[src/rtl/e3_pkg.sv]
// Shared constants, state type and legality helper for the Excess-3 decode path.
//   E3_OFFSET     : bias removed from every Excess-3 code
//   E3_MIN/E3_MAX : inclusive range of legal Excess-3 codes
//   E3_BAD_DIGIT  : nibble stored in place of an illegal code
package e3_pkg;

    localparam int unsigned DIGIT_W = 4;

    localparam logic [3:0] E3_OFFSET    = 4'd3;
    localparam logic [3:0] E3_MIN       = 4'd3;
    localparam logic [3:0] E3_MAX       = 4'd12;
    localparam logic [3:0] E3_BAD_DIGIT = 4'hF;

    typedef enum logic {
        COLLECT = 1'b0,
        HOLD    = 1'b1
    } state_t;

    // True when the code lies in the legal Excess-3 window.
    function automatic logic e3_is_legal(input logic [3:0] code);
        return (code >= E3_MIN) && (code <= E3_MAX);
    endfunction

endpackage

[src/rtl/excess3_digit_decode.sv]
// Combinational single-digit Excess-3 to BCD decoder; exact inverse of the
// BCD to Excess-3 converter. Illegal codes decode to E3_BAD_DIGIT.
//   code    : Excess-3 input code (bit 3 = w, bit 0 = z)
//   bcd_c   : decoded BCD digit, or E3_BAD_DIGIT when illegal
//   legal_c : code was in the legal range
module excess3_digit_decode
    import e3_pkg::*;
(
    input  logic [3:0] code,
    output logic [3:0] bcd_c,
    output logic       legal_c
);

    always_comb begin
        legal_c = e3_is_legal(code);
        bcd_c   = legal_c ? 4'(code - E3_OFFSET) : E3_BAD_DIGIT;
    end

endmodule

[src/rtl/excess3_to_bcd_packer.sv]
// Collects Excess-3 digits (MSD first), decodes each to BCD and packs them
// right-aligned into one word, presented downstream over valid/ready.
//   clk, rst            : clock, async active-high reset
//   in_valid/in_ready   : digit handshake
//   in_digit, in_last   : Excess-3 code and end-of-frame marker
//   out_valid/out_ready : frame handshake
//   out_bcd             : packed BCD, last received digit in [3:0]
//   out_count           : digits in the frame
//   out_err             : some digit in the frame was illegal
module excess3_to_bcd_packer
    import e3_pkg::*;
#(
    parameter  int unsigned NDIGITS = 4,
    localparam int unsigned CW      = $clog2(NDIGITS + 1)
) (
    input  logic                   clk,
    input  logic                   rst,
    input  logic                   in_valid,
    output logic                   in_ready,
    input  logic [3:0]             in_digit,
    input  logic                   in_last,
    output logic                   out_valid,
    input  logic                   out_ready,
    output logic [4*NDIGITS-1:0]   out_bcd,
    output logic [CW-1:0]          out_count,
    output logic                   out_err
);

    localparam int unsigned ACC_W    = DIGIT_W * NDIGITS;
    localparam logic [CW-1:0] LAST_IDX = CW'(NDIGITS - 1);

    state_t             state;
    logic [ACC_W-1:0]   acc;
    logic [CW-1:0]      count;
    logic               err;

    logic [3:0]         dec_bcd;
    logic               dec_legal;

    excess3_digit_decode u_decode (
        .code    (in_digit),
        .bcd_c   (dec_bcd),
        .legal_c (dec_legal)
    );

    // FSM, shift accumulator, digit counter and sticky error flag.
    always_ff @(posedge clk or posedge rst) begin
        if (rst) begin
            state <= COLLECT;
            acc   <= '0;
            count <= '0;
            err   <= 1'b0;
        end else begin
            case (state)
                COLLECT: begin
                    if (in_valid) begin
                        // Oldest nibble falls off the top; only reachable
                        // after a clear, so nothing live is lost.
                        acc   <= ACC_W'({acc, dec_bcd});
                        count <= count + CW'(1);
                        if (!dec_legal) begin
                            err <= 1'b1;
                        end
                        if (in_last || (count == LAST_IDX)) begin
                            state <= HOLD;
                        end
                    end
                end
                HOLD: begin
                    if (out_ready) begin
                        acc   <= '0;
                        count <= '0;
                        err   <= 1'b0;
                        state <= COLLECT;
                    end
                end
            endcase
        end
    end

    // Handshake flags come straight from the state register.
    assign in_ready  = (state == COLLECT);
    assign out_valid = (state == HOLD);
    assign out_bcd   = acc;
    assign out_count = count;
    assign out_err   = err;

endmodule

[config.mk]
export PLATFORM = asap7
export DESIGN_NAME = excess3_to_bcd_packer
export DESIGN_NICKNAME = d
export VERILOG_FILES = /design/src/rtl/e3_pkg.sv /design/src/rtl/excess3_digit_decode.sv /design/src/rtl/excess3_to_bcd_packer.sv
export SDC_FILE = /design/constraint.sdc
export NUM_CORES = 1
export LEC_CHECK = 0
export BUFFER_PORTS_ARGS = -buffer_cell BUFx2_ASAP7_75t_R
export CAP_MARGIN = 5
export CORE_UTILIZATION = 40
export CORNER = BC
export DETAILED_ROUTE_END_ITERATION = 8
export HOLD_SLACK_MARGIN = 3.0
export PLACE_DENSITY = 0.77
export SYNTH_ARGS = -nofsm -noshare
export SYNTH_HDL_FRONTEND = slang
export SYNTH_SLANG_ARGS = --single-unit
[constraint.sdc]
# times in ps, capacitances in fF
create_clock -name clk -period 140 [get_ports clk]
set_input_delay 28 -clock clk [delete_from_list [all_inputs] [get_ports clk]]
set_output_delay 28 -clock clk [all_outputs]
set_load 0.5 [all_outputs]
[asap7_excerpts/config.mk]
# Some lines of asap7/config.mk
# A value set with ?= is a default, which the design's own settings replace.
export DONT_USE_CELLS          = *x1p*_ASAP7* *xp*_ASAP7*
export DONT_USE_CELLS          += SDF* ICG*
export IO_PLACER_H             ?= M4
export IO_PLACER_V             ?= M5
export MIN_ROUTING_LAYER       ?= M2
export MIN_CLK_ROUTING_LAYER   ?= M4
export MAX_ROUTING_LAYER       ?= M7
[asap7_excerpts/tech.lef]
# Some lines of asap7/lef/asap7_tech_1x_201209.lef
LAYER M1
  TYPE ROUTING ;
  DIRECTION VERTICAL ;
  PITCH 0.036 ;
  WIDTH 0.018 ;
END M1
LAYER M2
  TYPE ROUTING ;
  DIRECTION HORIZONTAL ;
  WIDTH 0.018 ;
  PITCH 0.045 0.036 ;
END M2
LAYER M3
  TYPE ROUTING ;
  DIRECTION VERTICAL ;
  PITCH 0.036 ;
  WIDTH 0.018 ;
END M3
LAYER M4
  TYPE ROUTING ;
  DIRECTION HORIZONTAL ;
  PITCH 0.048 ;
  WIDTH 0.024 ;
END M4
LAYER M5
  TYPE ROUTING ;
  DIRECTION VERTICAL ;
  PITCH 0.048 ;
  WIDTH 0.024 ;
END M5
LAYER M6
  TYPE ROUTING ;
  DIRECTION HORIZONTAL ;
  PITCH 0.064 ;
  WIDTH 0.032 ;
END M6
LAYER M7
  TYPE ROUTING ;
  DIRECTION VERTICAL ;
  PITCH 0.064 ;
  WIDTH 0.032 ;
  TYPE ROUTING ;
  DIRECTION VERTICAL ;
END M7
# Some lines of asap7/lef/asap7sc7p5t_28_R_1x_220121a.lef
SITE asap7sc7p5t
  CLASS CORE ;
  SIZE 0.054 BY 0.270 ;
END asap7sc7p5t
[asap7_excerpts/setRC.tcl]
# Some lines of asap7/setRC.tcl
# Resistance in kohm and capacitance in fF, per um of wire. Final timing uses extracted values instead.
set_layer_rc -layer M2 -resistance 4.62311E-02 -capacitance 1.84542E-01
set_layer_rc -layer M3 -resistance 3.63251E-02 -capacitance 1.53955E-01
set_layer_rc -layer M4 -resistance 2.03083E-02 -capacitance 1.89434E-01
set_layer_rc -layer M5 -resistance 1.93005E-02 -capacitance 1.71593E-01
set_layer_rc -layer M6 -resistance 1.18619E-02 -capacitance 1.76146E-01
set_layer_rc -layer M7 -resistance 1.25311E-02 -capacitance 1.47030E-01
set_wire_rc -signal -resistance 3.23151E-02 -capacitance 1.73323E-01
set_wire_rc -clock -resistance 5.13971E-02 -capacitance 1.44549E-01
[asap7_excerpts/cells.lib]
/* Parts of the Liberty data used for synthesis and timing (excerpt, values as in the source). It
   holds, for a selection of cell families, the type with the most instances after synthesis (run
   1). Some cells of the worst setup path after synthesis (run 1) are included. Delay tables are
   given for some arcs of that path, cut to the rows and columns near its slews and loads. Where
   several tables fit an arc's edges, the slowest sets its delay; tables that set no delay on this
   path are left out. Further tables are examples, with their first few index points only. All files
   have the units and conditions of the first. Everything else is left out. */
/* asap7/lib/NLDM/asap7sc7p5t_AO_RVT_FF_nldm_211120.lib.gz */
library (asap7sc7p5t_AO_RVT_FF_nldm_211120) {
  delay_model : table_lookup;
  capacitive_load_unit (1,ff);
  leakage_power_unit : "1pW";
  time_unit : "1ps";
  voltage_unit : "1V";
  nom_temperature : 0;
  nom_voltage : 0.77;
  operating_conditions (PVT_0P77V_0C) {
    process : 1;
    temperature : 0;
    voltage : 0.77;
  }
  lu_table_template (delay_template_7x7_x1) {
    variable_1 : input_net_transition;
    variable_2 : total_output_net_capacitance;
  }
  power_lut_template (power_template_7x7_x1) {
    variable_1 : input_transition_time;
    variable_2 : total_output_net_capacitance;
  }
  cell (AO221x2_ASAP7_75t_R) {
    area : 0.16038;
    pin (Y) {
      direction : output;
      function : "(A1 * A2) + (B1 * B2) + (C)";
      timing () {
        related_pin : "A2";
        timing_sense : positive_unate;
        timing_type : combinational;
        when : "(A1 * !B1 * !B2 * !C)";
        cell_rise (delay_template_7x7_x1) {
          index_1 ("5, 10");
          index_2 ("1.44, 2.88");
          values ( \
            "23.6979, 26.608", \
            "24.6655, 27.5634" \
          );
        }
      }
    }
    pin (A1) {
      direction : input;
      capacitance : 0.523944;
    }
    pin (A2) {
      direction : input;
      capacitance : 0.489429;
    }
    pin (B1) {
      direction : input;
      capacitance : 0.570629;
    }
    pin (B2) {
      direction : input;
      capacitance : 0.537131;
    }
    pin (C) {
      direction : input;
      capacitance : 0.533998;
    }
  }
  cell (AO32x1_ASAP7_75t_R) {
    area : 0.11664;
    leakage_power () {
      value : 81.0493;
    }
    pin (Y) {
      direction : output;
      function : "(A1 * A2 * A3) + (B1 * B2)";
      internal_power () {
        related_pin : "B2";
        when : "(!A1 * !A2 * !A3 * B1)";
        rise_power (power_template_7x7_x1) {
          index_1 ("5, 10, 20");
          index_2 ("0.72, 1.44");
          values ( \
            "0.130127, 0.134861", \
            "0.126424, 0.130827", \
            "0.122802, 0.124407" \
          );
        }
      }
    }
    pin (A1) {
      direction : input;
      capacitance : 0.555933;
    }
    pin (A2) {
      direction : input;
      capacitance : 0.469737;
    }
    pin (A3) {
      direction : input;
      capacitance : 0.517448;
    }
    pin (B1) {
      direction : input;
      capacitance : 0.485909;
    }
    pin (B2) {
      direction : input;
      capacitance : 0.443089;
    }
  }
}
/* asap7/lib/NLDM/asap7sc7p5t_INVBUF_RVT_FF_nldm_220122.lib.gz */
library (asap7sc7p5t_INVBUF_RVT_FF_nldm_211120) {
  lu_table_template (delay_template_7x7_x1) {
    variable_1 : input_net_transition;
    variable_2 : total_output_net_capacitance;
  }
  cell (BUFx6f_ASAP7_75t_R) {
    area : 0.1458;
    pin (Y) {
      direction : output;
      function : "A";
      timing () {
        related_pin : "A";
        timing_sense : positive_unate;
        timing_type : combinational;
        cell_rise (delay_template_7x7_x1) {
          index_1 ("20, 40, 80");
          index_2 ("5.76, 11.52");
          values ( \
            "17.0001, 19.9247", \
            "20.5212, 23.5191", \
            "25.1298, 28.2278" \
          );
        }
      }
    }
    pin (A) {
      direction : input;
      capacitance : 1.33316;
    }
  }
  cell (INVx1_ASAP7_75t_R) {
    area : 0.04374;
    leakage_power () {
      value : 32.6162;
    }
    pin (Y) {
      direction : output;
      function : "!A";
    }
    pin (A) {
      direction : input;
      capacitance : 0.683716;
    }
  }
}
/* asap7/lib/NLDM/asap7sc7p5t_OA_RVT_FF_nldm_211120.lib.gz */
library (asap7sc7p5t_OA_RVT_FF_nldm_211120) {
  lu_table_template (delay_template_7x7_x1) {
    variable_1 : input_net_transition;
    variable_2 : total_output_net_capacitance;
  }
  cell (OA21x2_ASAP7_75t_R) {
    area : 0.10206;
    pin (Y) {
      direction : output;
      function : "(A1 * B) + (A2 * B)";
      timing () {
        related_pin : "B";
        timing_sense : positive_unate;
        timing_type : combinational;
        when : "(A1 * !A2)";
        cell_rise (delay_template_7x7_x1) {
          index_1 ("10, 20, 40");
          index_2 ("2.88, 5.76, 11.52");
          values ( \
            "19.688, 24.067, 32.0298", \
            "21.4773, 25.8598, 33.8223", \
            "24.3251, 28.7729, 36.8195" \
          );
        }
      }
    }
    pin (A1) {
      direction : input;
      capacitance : 0.618357;
    }
    pin (A2) {
      direction : input;
      capacitance : 0.64849;
    }
    pin (B) {
      direction : input;
      capacitance : 0.636321;
    }
  }
  cell (OA31x2_ASAP7_75t_R) {
    area : 0.2187;
    leakage_power () {
      value : 137.086;
    }
    pin (Y) {
      direction : output;
      function : "(A1 * B1) + (A2 * B1) + (A3 * B1)";
    }
    pin (A1) {
      direction : input;
      capacitance : 0.976859;
    }
    pin (A2) {
      direction : input;
      capacitance : 0.981166;
    }
    pin (A3) {
      direction : input;
      capacitance : 1.15869;
    }
    pin (B1) {
      direction : input;
      capacitance : 0.556164;
    }
  }
}
/* asap7/lib/NLDM/asap7sc7p5t_SIMPLE_RVT_FF_nldm_211120.lib.gz */
library (asap7sc7p5t_SIMPLE_RVT_FF_nldm_250407) {
  lu_table_template (delay_template_7x7) {
    variable_1 : input_net_transition;
    variable_2 : total_output_net_capacitance;
  }
  cell (NAND2x2_ASAP7_75t_R) {
    area : 0.1458;
    pin (Y) {
      direction : output;
      function : "(!A) + (!B)";
      timing () {
        related_pin : "A";
        timing_sense : negative_unate;
        timing_type : combinational;
        cell_rise (delay_template_7x7) {
          index_1 ("5, 10");
          index_2 ("1.44, 2.88, 5.76");
          values ( \
            "7.70223, 9.71987, 13.6363", \
            "9.34862, 11.3785, 15.3199" \
          );
        }
      }
    }
    pin (A) {
      direction : input;
      capacitance : 2.09909;
    }
    pin (B) {
      direction : input;
      capacitance : 2.22176;
    }
  }
}
/* asap7/lib/NLDM/asap7sc7p5t_SEQ_RVT_FF_nldm_220123.lib */
library (asap7sc7p5t_SEQ_RVT_FF_nldm_220123) {
  lu_table_template (delay_template_7x7) {
    variable_1 : input_net_transition;
    variable_2 : total_output_net_capacitance;
  }
  power_lut_template (passive_power_template_7x1) {
    variable_1 : input_transition_time;
  }
  cell (DFFASRHQNx1_ASAP7_75t_R) {
    area : 0.37908;
    leakage_power () {
      value : 190.671;
    }
    pin (QN) {
      direction : output;
      function : "IQN";
      timing () {
        related_pin : "CLK";
        timing_sense : non_unate;
        timing_type : rising_edge;
        cell_fall (delay_template_7x7) {
          index_1 ("5, 10, 20");
          index_2 ("0.72, 1.44, 2.88");
          values ( \
            "36.5224, 40.4407, 46.7566", \
            "38.0546, 41.9779, 48.2945", \
            "40.8568, 44.7739, 51.0991" \
          );
        }
      }
    }
    pin (CLK) {
      direction : input;
      capacitance : 0.503152;
      internal_power () {
        when : "(!D * !RESETN * !SETN * !QN)";
        rise_power (passive_power_template_7x1) {
          index_1 ("5, 10");
          values ( \
            "0.3345, 0.32966" \
          );
        }
      }
    }
    pin (D) {
      direction : input;
      capacitance : 0.623429;
    }
    pin (RESETN) {
      direction : input;
      capacitance : 0.802909;
    }
    pin (SETN) {
      direction : input;
      capacitance : 1.16446;
    }
    ff (IQN,IQNN) {
      clear : "!SETN";
      clocked_on : "CLK";
      next_state : "!D";
      preset : "!RESETN";
    }
  }
}
# Use of the excerpt's cells after synthesis (run 1)
# synth_cells_by_type
cell_type	count	total_area_um2
INVx1	27	1.181
DFFASRHQNx1	21	7.961
AO32x1	14	1.633
OA31x2	2	0.437
BUFx6f	2	0.292
OA21x2	2	0.204
AO221x2	1	0.160
NAND2x2	1	0.146
types not in the excerpt (17)	24	2.493
all cells	94	14.507

# Worst setup path after synthesis (run 1), arc by arc
# Ideal clock, no wire load.
# synth_path_start
kind	flip-flop to flip-flop
launch_clock_arrival_ps	0.0
# synth_path_arcs
cell_type	arc	edges	input_transition_ps	fanout	load_cap_fF	arc_delay_ps	out_arrival_ps
DFFASRHQNx1	CLK -> QN	rise -> fall	0.0	2	1.83	40.6	40.6
BUFx6f	A -> Y	fall -> fall	21.2	9	6.79	18.8	59.4
NAND2x2	A -> Y	fall -> rise	9.6	2	1.88	9.8	69.3
OA21x2	B -> Y	rise -> rise	11.4	10	5.70	24.2	93.5
BUFx6f	A -> Y	rise -> rise	21.0	10	6.01	17.3	110.8
AO221x2	A2 -> Y	rise -> rise	9.7	1	0.62	23.0	133.7
# synth_capture
arrival_ps	133.7
t_required_ps	125.2
setup_slack_ps	-8.6

==> summary.md, run 1 <==
| Metric | Value |
|---|---|
| Final worst-path cycle share | `106%` |
| Fmax | `6.73 GHz` |
| Arr. time, crit path | `121 ps` |
| Clk buf depth | `2` |
| Switching fraction of total power | `32.8%` |
| Post-DP Area | `18.8 um^2` |
| Max Slew Vio Count | `0` |
| Buf/Inv on CP | `3` |
| Req. time, crit path | `112 ps` |
| GPL Wtd Cong | `0.483` |
| # diodes | `0` |
| Crit-path cells | `BUFx3, INVx3, BUFx3` |
| Library cells used by synthesis | `25` |
| MaxCap Viol Count | `0` |
| Area grow syn2layout | `39.9%` |
| H-Tree Depth | `1` |
| Cell count after synthesis | `94` |
| Int Pwr | `0.593 mW` |
| Sequential element share of the synthesized area | `54.9%` |
| Num Clock Sinks | `21` |
| M3 WL post-DR | `152 um` |
| Worst skew pair latency | `34 ps` |
| Seq pwr share | `39.5%` |
| Path type of the worst setup path | `reg -> out` |
| Min-delay worst type | `in -> async` |
| Final hold violation count | `0` |
| CP endpoint kind | `output port` |
| RSZ-0062 raised after global routing | `yes` |
| Finished Cell Area | `20.3 um^2` |
| Switching Power | `0.289 mW` |
| Largest net degree at the start of global routing | `22` |
| DR pass1 iterations | `2` |
| HPWL after detailed placement | `205 um` |
| Seq cells post-synth | `21` |
| Fraction of layout cells with a size suffix above 1 | `41.9%` |
| Via/cell ratio | `5.52` |
| Max stage delay on crit path | `50 ps` |
| Setup ws final | `-8.54 ps` |
| CP top delay family | `flip-flops` |
| Worst IR Drop VDD | `0.0108 V` |
| Failing checks | `setup timing` |
| Std-Cell Rows | `22` |
| # DRC | `0` |
| Clk root buf | `BUFx2` |
| Final WL | `296 um` |
| CP max-delay cell | `DFFASRHQNx1` |
| CP Max Fanout | `3` |
| Die area | `64.4 um^2` |
| Clock-pin slew on the worst setup and hold paths | `25 ps` |
| DIE WIDTH | `8.02 um` |
| Final ANT Viol Nets | `0` |
| Number of buffers added on ports | `30` |
| Starting Density | `40.7%` |
| Power density over cell area | `43500 mW/mm^2` |
| LEAKAGE | `8.58 nW` |
| Mapped cell area | `14.5 um^2` |
| Setup Viol. Count Final | `15` |
| Final min period | `149 ps` |
| WL M4 | `33 um` |
| GRT Util Overall | `5.74%` |
| Hold-fix buffers, CTS | `0` |
| Synthesized area per cell | `0.154 um^2` |
| M2 wire length | `100 um` |
| Grt total ovfl | `0` |
| CTS Buf Count | `3` |
| Core area | `35.6 um^2` |
| Number of global-route vias before repair | `1039` |
| Die Ht | `8.02 um` |
| Place WS | `-4.67 ps` |
| Wire length per cell | `1.45 um` |
| Slew @ Worst Pin | `50.5 ps` |
| CTS tree | `done` |
| Cell repeated most along the worst path | `BUFx3` |
| Nets | `170` |
| First-pass GRT wire length | `478 um` |
| Ports | `31` |
| Startpoint types | `register` |
| Status | `finished with violations` |
| Synth warnings | `1` |
| Max Clock Skew | `2.54 ps` |
| Iteration-0 DRC count of the detailed router | `27` |
| Comb power frac | `48.6%` |
| Via count | `1127` |
| Max_slew headroom | `84.2%` |
| Clock network fraction of total power | `11.9%` |
kinds of logic (layout without fill, tap and decap cells):
kind of cell	after synthesis	after routing	synth area share, %
AOI/OAI and AO/OA	29	32	24.7
xor gates and xnor gates	2	2	2.21
adders and majority gates	1	1	0.905
buffers and inverters	32	75	11.8
DFF	21	21	54.9
other	1	21	0.302
and+or+nand+nor	8	8	5.23
metrics by stage:
stage               total power [mW]  util, %  TNS (ps)  std cells  hold slack [ps]
global route                   0.913     57.0     -87.7        204             9.51
global placement               0.706     52.7     -5.27        188             45.8
detailed placement             0.712     52.7     -23.5        188             46.4
CTS                            0.862     56.0     -8.35        201             9.68
floorplan                      0.587        -     -20.0        114             34.6
finish                         0.882     57.0     -48.8        204             8.36
worst reg2reg max path, stage delays in order, from the launching register on:
cell and delay (ps):
DFFASRHQNx1 50, BUFx3 23, NAND2x2 16, OA21x2 24
AO221x2 25
final cells by class:
cell class / count / area (um^2)
repair buffers: 44 / 3.46
well taps: 44 / 1.28
tie cells: 21 / 0.919
clock buffers: 4 / 0.292
flip-flops and latches: 21 / 7.96
fillers: 196 / 15.3
inverters: 27 / 1.22
multi-input cells: 43 / 5.16
sequential cells by signal, indices dropped and copies added (netlist names):
register	cells
out_bcd	16
out_count	3
out_err	1
out_valid	1
worst paths after layout:
| check | start | end | slack, ps | cells past startpoint |
|---|---|---|---|---|
| setup / recovery | out_valid | out_valid | -9 | 3 |
| hold reg to reg | out_bcd[15] | out_bcd[15] | 46 | 2 |
| setup reg to reg | out_valid | out_bcd[1] | -8 | 4 |
| min in group clk | out_ready | out_err | 10 | 3 |
| hold / removal | rst | out_count[2] | 8 | 3 |
| max in group asynchronous | rst | out_valid | 115 | 3 |
cells in the mapped netlist:
| library cell | n | area (um^2) |
|---|---|---|
| BUFx3 | 1 | 0.0875 |
| XNOR2x2 | 1 | 0.160 |
| NAND2x2 | 1 | 0.146 |
| AO221x2 | 1 | 0.160 |
| MAJx2 | 1 | 0.131 |
| NAND2x1 | 1 | 0.0875 |
| OR3x1 | 1 | 0.0875 |
| AND2x2 | 2 | 0.175 |
| AOI211x1 | 1 | 0.175 |
| AO22x1 | 1 | 0.131 |
| OA211x2 | 1 | 0.117 |
| AO221x1 | 1 | 0.146 |
| OR2x2 | 2 | 0.175 |
| DFFASRHQNx1 | 21 | 7.96 |
| BUFx6f | 2 | 0.292 |
| INVx1 | 27 | 1.18 |
| OA31x2 | 2 | 0.437 |
| TIEHIx1 | 1 | 0.0437 |
| AND3x1 | 1 | 0.0875 |
| OA21x2 | 2 | 0.204 |
| BUFx2 | 2 | 0.146 |
| OAI21x1 | 2 | 0.233 |
| AO21x1 | 4 | 0.350 |
| AO32x1 | 14 | 1.63 |
| XOR2x2 | 1 | 0.160 |
what timing repair did:
item                                    in CTS  in global routing
cloned                                       2                  1
gates resized for setup                      4                  3
setup buffers                                7                  2
pin swaps                                    0                 12
endpoints found under the setup margin      23                 18
layout by cell type (no fill, tap or decap), drive strengths merged:
cell,Yosys,final
AOI211,1,1
OR3,1,1
XOR2,1,1
NAND2,2,2
AO22,1,1
AO21,4,4
OA211,1,1
OR2,2,2
MAJ,1,1
TIEHI,1,21
INV,27,27
BUF,5,48
AO32,14,14
AND3,1,1
XNOR2,1,1
AO221,2,2
AND2,2,2
OAI21,2,2
DFFASRHQN,21,21
OA31,2,2
OA21,2,5
routing by layer:
metal	part of all wire, %	track usage (%)
M4	11	3.08
M3	51	11.8
M7	0	0
M2	34	11.3
M5	3.4	1.85
M6	0	0
power by group through the flow:
stage / Sequential, mW / Combinational [mW] / Clock, mW
floorplan: 0.355 / 0.232 / 0
global placement: 0.361 / 0.344 / 0
detailed placement: 0.362 / 0.349 / 0
CTS: 0.347 / 0.411 / 0.105
global route: 0.352 / 0.450 / 0.110
finish: 0.348 / 0.429 / 0.105
(Power assumes the default switching activity.)
==> run 2, diff against run 1 <==
Settings changed: CTS_BUF_LIST set to BUFx8_ASAP7_75t_R.
==> summary.md, run 2 (synthesized netlist as in run 1, its figures left out) <==
| Metric | Value |
|---|---|
| Status | `finished with violations` |
| Failing checks | `setup timing` |
| Num Clock Sinks | `21 (unchanged)` |
| Ports | `31 (unchanged)` |
| MaxCap Viol Count | `0 (unchanged)` |
| Slew @ Worst Pin | `50.0 ps (-0.495 ps)` |
| Die Ht | `8.02 um (unchanged)` |
| Via/cell ratio | `5.50 (-0.53%)` |
| Setup ws final | `-4.30 ps (+4.24 ps)` |
| Grt total ovfl | `0 (unchanged)` |
| Clock-pin slew on the worst setup and hold paths | `11 ps (-14 ps)` |
| Clock network fraction of total power | `18.2% (+6.3 points)` |
| Number of buffers added on ports | `30 (unchanged)` |
| Buf/Inv on CP | `3 (unchanged)` |
| Tot Pwr | `0.928 mW (+5.2%)` |
| WL M4 | `34 um (+3.0%)` |
| Power density over cell area | `45700 mW/mm^2 (+5.1%)` |
| # DRC | `0 (unchanged)` |
| CTS tree | `done` |
| Via count | `1110 (-1.5%)` |
| H-Tree Depth | `1 (unchanged)` |
| Core area | `35.6 um^2 (unchanged)` |
| CP Max Fanout | `3 (unchanged)` |
| Max FFs per register | `16 (unchanged)` |
| Max Slew Vio Count | `0 (unchanged)` |
| Top Layer Used | `M5` |
| Switching fraction of total power | `31.1% (-1.7 points)` |
| Req. time, crit path | `112 ps (about the same)` |
| Worst skew pair latency | `33 ps (about the same)` |
| Nets | `168 (-1.2%)` |
| M2 wire length | `97 um (-3.0%)` |
| Worst IR Drop VDD | `0.0135 V (+25%)` |
| CP top delay family | `flip-flops` |
| Setup Viol. Count Final | `2 (-13)` |
| CP max-delay cell | `DFFASRHQNx1` |
| Final min period | `144 ps (-4.24 ps)` |
| Final hold violation count | `0 (unchanged)` |
| Max Clock Skew | `0.851 ps (-1.69 ps)` |
| Wire length per cell | `1.44 um (-1.1%)` |
| Max stage delay on crit path | `46 ps (-4 ps)` |
| GRT Util Overall | `5.67% (-0.066 points)` |
| Path type of the worst setup path | `reg -> out` |
| Iteration-0 DRC count of the detailed router | `26 (-3.7%)` |
| CTS Buf Count | `3 (unchanged)` |
| Starting Density | `40.7% (unchanged)` |
| Fraction of layout cells with a size suffix above 1 | `39.9% (-2.0 points)` |
| Max_slew headroom | `84.4% (+0.15 points)` |
| Most frequent cells in the layout | `28 x BUFx2, 27 x INVx1, 21 x DFFASRHQNx1, 21 x TIEHIx1` |
| GPL Wtd Cong | `0.483 (unchanged)` |
| M3 WL post-DR | `147 um (-3.3%)` |
| Most common cell after layout, fill and taps aside | `BUFx2` |
| Switching Power | `0.288 mW (-0.35%)` |
| First-pass GRT wire length | `475 um (-0.63%)` |
| Hold-fix buffers, CTS | `0 (unchanged)` |
| Area grow syn2layout | `40.0% (about the same)` |
| Std-Cell Rows | `22 (unchanged)` |
| Hold slack | `12.1 ps (+3.76 ps)` |
| CP endpoint kind | `output port` |
| Cell repeated most along the worst path | `BUFx3` |
| Crit-path cells | `BUFx3, INVx3, BUFx3` |
| Final WL | `290 um (-2.0%)` |
| Int Pwr | `0.640 mW (+7.9%)` |
| Seq pwr share | `37.9% (-1.6 points)` |
| Die area | `64.4 um^2 (unchanged)` |
| Arr. time, crit path | `116 ps (-4 ps)` |
| Min-delay worst type | `in -> reg` |
| DIE WIDTH | `8.02 um (unchanged)` |
| Largest net degree at the start of global routing | `22 (unchanged)` |
| DR pass1 iterations | `2 (unchanged)` |
| Final ANT Viol Nets | `0 (unchanged)` |
| LEAKAGE | `8.60 nW (+0.25%)` |
| Startpoint types | `register` |
| Number of global-route vias before repair | `1034 (-0.48%)` |
| Comb power frac | `43.9% (-4.7 points)` |
| Fmax | `6.93 GHz (+2.9%)` |
| RSZ-0062 raised after global routing | `yes` |
| # diodes | `0 (unchanged)` |
| Clk buf depth | `2 (unchanged)` |
| HPWL after detailed placement | `205 um (unchanged)` |
| Final worst-path cycle share | `103% (-3.0 points)` |
| Clk root buf | `BUFx8` |
-- run 2: cell count changes in the layout (fill, tap and decap cells not counted), sizes merged --
cell	previous run	this run
INV	27	28
BUF	48	45
-- run 2: power groups by stage --
stage / clock [mW] / combinational, mW / sequential (mW)
2_1_floorplan: 0 / 0.232 / 0.355
3_3_place_gp: 0 / 0.344 / 0.361
3_5_place_dp: 0 / 0.349 / 0.362
4_1_cts: 0.169 / 0.387 / 0.352
5_1_grt: 0.175 / 0.428 / 0.355
6_report: 0.169 / 0.407 / 0.352
-- run 2: final timing paths --
| path | cells past startpoint | endpoint | slack, ps | start |
|---|---|---|---|---|
| setup / recovery | 3 | out_valid | -4 | out_valid |
| setup reg to reg | 4 | out_bcd[1] | -1 | out_valid |
| min in group asynchronous | 3 | out_count[2] | 13 | rst |
| hold / removal | 3 | out_err | 12 | out_ready |
| max in group asynchronous | 3 | out_bcd[12] | 113 | rst |
| hold reg to reg | 2 | out_bcd[15] | 46 | out_bcd[15] |
-- run 2: final cells by class --
class | instances | area [um^2]
inverter | 27 | 1.21
multi-input combinational | 43 | 5.10
clock buffer | 3 | 0.525
clock inverter | 1 | 0.0437
fill | 181 | 15.3
tie | 21 | 0.919
sequential | 21 | 7.96
timing repair buffer | 42 | 3.27
tap | 44 | 1.28
-- run 2: worst min-delay path: stages --
cell	delay, ps
BUFx2	11
NAND2x1	5
AO21x1	13
-- run 2: timing repair --
action                                  4_1_cts  5_1_grt
gates resized for setup                       3        1
cloned                                        2        1
pin swaps                                     0        3
setup buffers                                 4        3
endpoints found under the hold margin         0        0
endpoints found under the setup margin       15       14
-- run 2: per-stage QoR --
step	worst slack, ps	instance area (um^2)	TNS, ps	util, %	std cells
6_report	-4.30	20.3	-5.47	57.0	202
2_1_floorplan	-6.90	15.4	-20.0	-	114
4_1_cts	-4.84	19.9	-4.84	56.0	198
3_3_place_gp	-2.83	18.8	-5.27	52.7	188
3_5_place_dp	-4.67	18.8	-23.5	52.7	188
5_1_grt	-7.80	20.3	-14.6	57.0	202
-- run 2: routing by layer --
metal  up-vias  GRT usage (%)
M6           0              0
M2         578           11.4
M4          19           3.08
M1         430              -
M5           0           1.85
M3          83           11.5
M7           -              0
==> run 3, diff against run 2 <==
Settings changed: CORE_MARGIN set to 2.
==> summary.md, run 3 (synthesized netlist as in run 1, its figures left out) <==
| Metric | Value |
|---|---|
| Most frequent cells in the layout | `27 x INVx1, 27 x BUFx2, 21 x DFFASRHQNx1, 21 x TIEHIx1, 14 x AO32x1` |
| Nets | `168 (unchanged)` |
| HPWL after detailed placement | `226 um (+10%)` |
| Max Clock Skew | `1.38 ps (+0.531 ps)` |
| First-pass GRT wire length | `504 um (+6.1%)` |
| R2R Path End | `out_bcd[1]` |
| MaxCap Viol Count | `0 (unchanged)` |
| Max Slew Vio Count | `0 (unchanged)` |
| Number of buffers added on ports | `30 (unchanged)` |
| Tot Pwr | `0.952 mW (+2.6%)` |
| Worst r2r path cells | `4 (unchanged)` |
| Switching Power | `0.296 mW (+2.7%)` |
| Fraction of layout cells with a size suffix above 1 | `39.9% (unchanged)` |
| Clock-pin slew on the worst setup and hold paths | `12 ps (about the same)` |
| Via count | `1142 (+2.9%)` |
| Largest net degree at the start of global routing | `22 (unchanged)` |
| Setup ws final | `-8.53 ps (-4.24 ps)` |
| LEAKAGE | `8.92 nW (+3.7%)` |
| Startpoint types | `register` |
| Reg2reg start | `out_valid` |
| HP Start | `out_ready` |
| # DRC | `0 (unchanged)` |
| Hold Path End | `out_err` |
| CP max-delay cell | `DFFASRHQNx1` |
| Final min period | `149 ps (+4.24 ps)` |
| Worst skew pair latency | `34 ps (about the same)` |
| Die area | `100 um^2 (+56%)` |
| Arr. time, crit path | `121 ps (+4 ps)` |
| Final WL | `323 um (+11%)` |
| RSZ-0062 raised after global routing | `yes` |
| Hold depth | `3 (unchanged)` |
| Fmax | `6.73 GHz (-2.9%)` |
| CP Max Fanout | `5 (+2)` |
| Crit-path cells | `BUFx6f, INVx4, BUFx6f` |
| Max stage delay on crit path | `49 ps (+3 ps)` |
| Area grow syn2layout | `41.4%` |
| H-Tree Depth | `1 (unchanged)` |
| Max FFs per register | `16 (unchanged)` |
| Final ANT Viol Nets | `0 (unchanged)` |
| Number of global-route vias before repair | `983 (-4.9%)` |
| Via/cell ratio | `5.71 (+3.9%)` |
| GRT Util Overall | `3.92% (-1.8 points)` |
| Starting Density | `43.1% (+2.3 points)` |
| Failing checks | `setup timing` |
| Max_slew headroom | `85.6% (+1.2 points)` |
| Ports | `31 (unchanged)` |
| Worst IR Drop VDD | `0.00979 V (-28%)` |
| Core area | `33.7 um^2 (-5.4%)` |
| Die Ht | `10.0 um (+25%)` |
| Final hold violation count | `0 (unchanged)` |
| Comb power frac | `44.8% (+0.9 points)` |
| Worst reg2reg setup slack | `-7 ps (-6 ps)` |
| Iteration-0 DRC count of the detailed router | `29 (+12%)` |
| DR pass1 iterations | `2 (unchanged)` |
| Fill cells | `188 (+3.9%)` |
| Int Pwr | `0.656 mW (+2.5%)` |
| Slew @ Worst Pin | `46.1 ps (-3.90 ps)` |
| DIE WIDTH | `10.0 um (+25%)` |
| Std-Cell Rows | `21 (-4.5%)` |
| Final worst-path cycle share | `106% (+3.0 points)` |
| Switching fraction of total power | `31.1% (+0.035 points)` |
| Grt total ovfl | `0 (unchanged)` |
| Min-delay worst type | `in -> reg` |
| Req. time, crit path | `112 ps (about the same)` |
| Finished Cell Area | `20.5 um^2 (+1.0%)` |
| Clk root buf | `BUFx8` |
| CTS tree | `done` |
| Power density over cell area | `46400 mW/mm^2 (+1.5%)` |
| GPL Wtd Cong | `0.487 (+0.79%)` |
| Seq pwr share | `37.2% (-0.7 points)` |
| Path type of the worst setup path | `reg -> out` |
| CTS Buf Count | `3 (unchanged)` |
| Post-DP Area | `18.6 um^2 (-0.78%)` |
| Setup Viol. Count Final | `7 (+5)` |
| Wire length per cell | `1.62 um (+12%)` |
| Clock network fraction of total power | `17.9% (-0.3 points)` |
| Cell repeated most along the worst path | `BUFx6f` |
| Status | `finished with violations` |
| Num Clock Sinks | `21 (unchanged)` |
| # diodes | `0 (unchanged)` |
| Clk buf depth | `2 (unchanged)` |
| CP endpoint kind | `output port` |
run 3: changes by cell type in the layout (fill, tap and decap cells not counted):
| cell | change |
|---|---|
| BUFx6f | +4 |
| BUFx3 | -3 |
| INVx3 | -1 |
| INVx4 | +1 |
| BUFx2 | -1 |
run 3: power groups by stage:
stage          registers (mW)  logic, mW  clock network, mW
4_1_cts                 0.353      0.404              0.172
5_1_grt                 0.357      0.453              0.178
6_report                0.354      0.427              0.171
3_5_place_dp            0.362      0.351                  0
3_3_place_gp            0.362      0.346                  0
2_1_floorplan           0.355      0.232                  0
run 3: timing repair:
action                                  in CTS  in global routing
endpoints found under the setup margin      21                 20
setup buffers                                5                  3
resized for setup                            7                  3
hold buffers                                 0                  0
pin swaps                                    2                 11
cloned                                       3                  0
run 3: worst max path at each step:
stage	from	slack, ps	endpoint	depth (start not counted)
2_1_floorplan	out_valid	-7	out_bcd[1]	5
3_3_place_gp	out_valid	-3	out_bcd[1]	3
3_5_place_dp	out_valid	-6	out_bcd[1]	3
4_1_cts	out_valid	-7	out_valid	3
5_1_grt	out_valid	-12	out_valid	3
6_report	out_valid	-9	out_valid	3
run 3: layout make-up:
type,instances,area (um^2),area share [%]
multi-input cells,43,5.10,24.9
flip-flops and latches,21,7.96,38.8
well taps,42,1.22,5.97
tie cells,21,0.919,4.48
repair buffers,42,3.51,17.1
inverters,27,1.22,5.97
clock inverters,1,0.0437,0.213
clock buffers,3,0.525,2.56
run 3: worst max-delay path: cells and delay by family, from the launching register on:
family / cells / cell delay [ps]
flops: 1 / 49
buf+inv: 3 / 36
run 3: stage by stage:
stage | util [%] | setup TNS, ps | hold slack (ps) | cells | setup slack (ps)
4_1_cts | 59.7 | -10.4 | 11.2 | 197 | -7.38
3_5_place_dp | 55.3 | -39.3 | 46.2 | 185 | -5.95
6_report | 60.9 | -23.4 | 11.9 | 200 | -8.53
5_1_grt | 60.9 | -56.8 | 11.7 | 200 | -11.8
3_3_place_gp | 55.3 | -5.13 | 45.7 | 185 | -2.85
2_1_floorplan | - | -20.0 | 34.6 | 114 | -6.90
run 3: layer usage:
layer	wire length [um]	global-route usage (%)	up-vias
M1	-	-	430
M2	116	7.83	608
M3	144	7.45	89
M4	48	1.98	15
M5	13	2.04	0
M6	0	0	0
M7	0	0	-
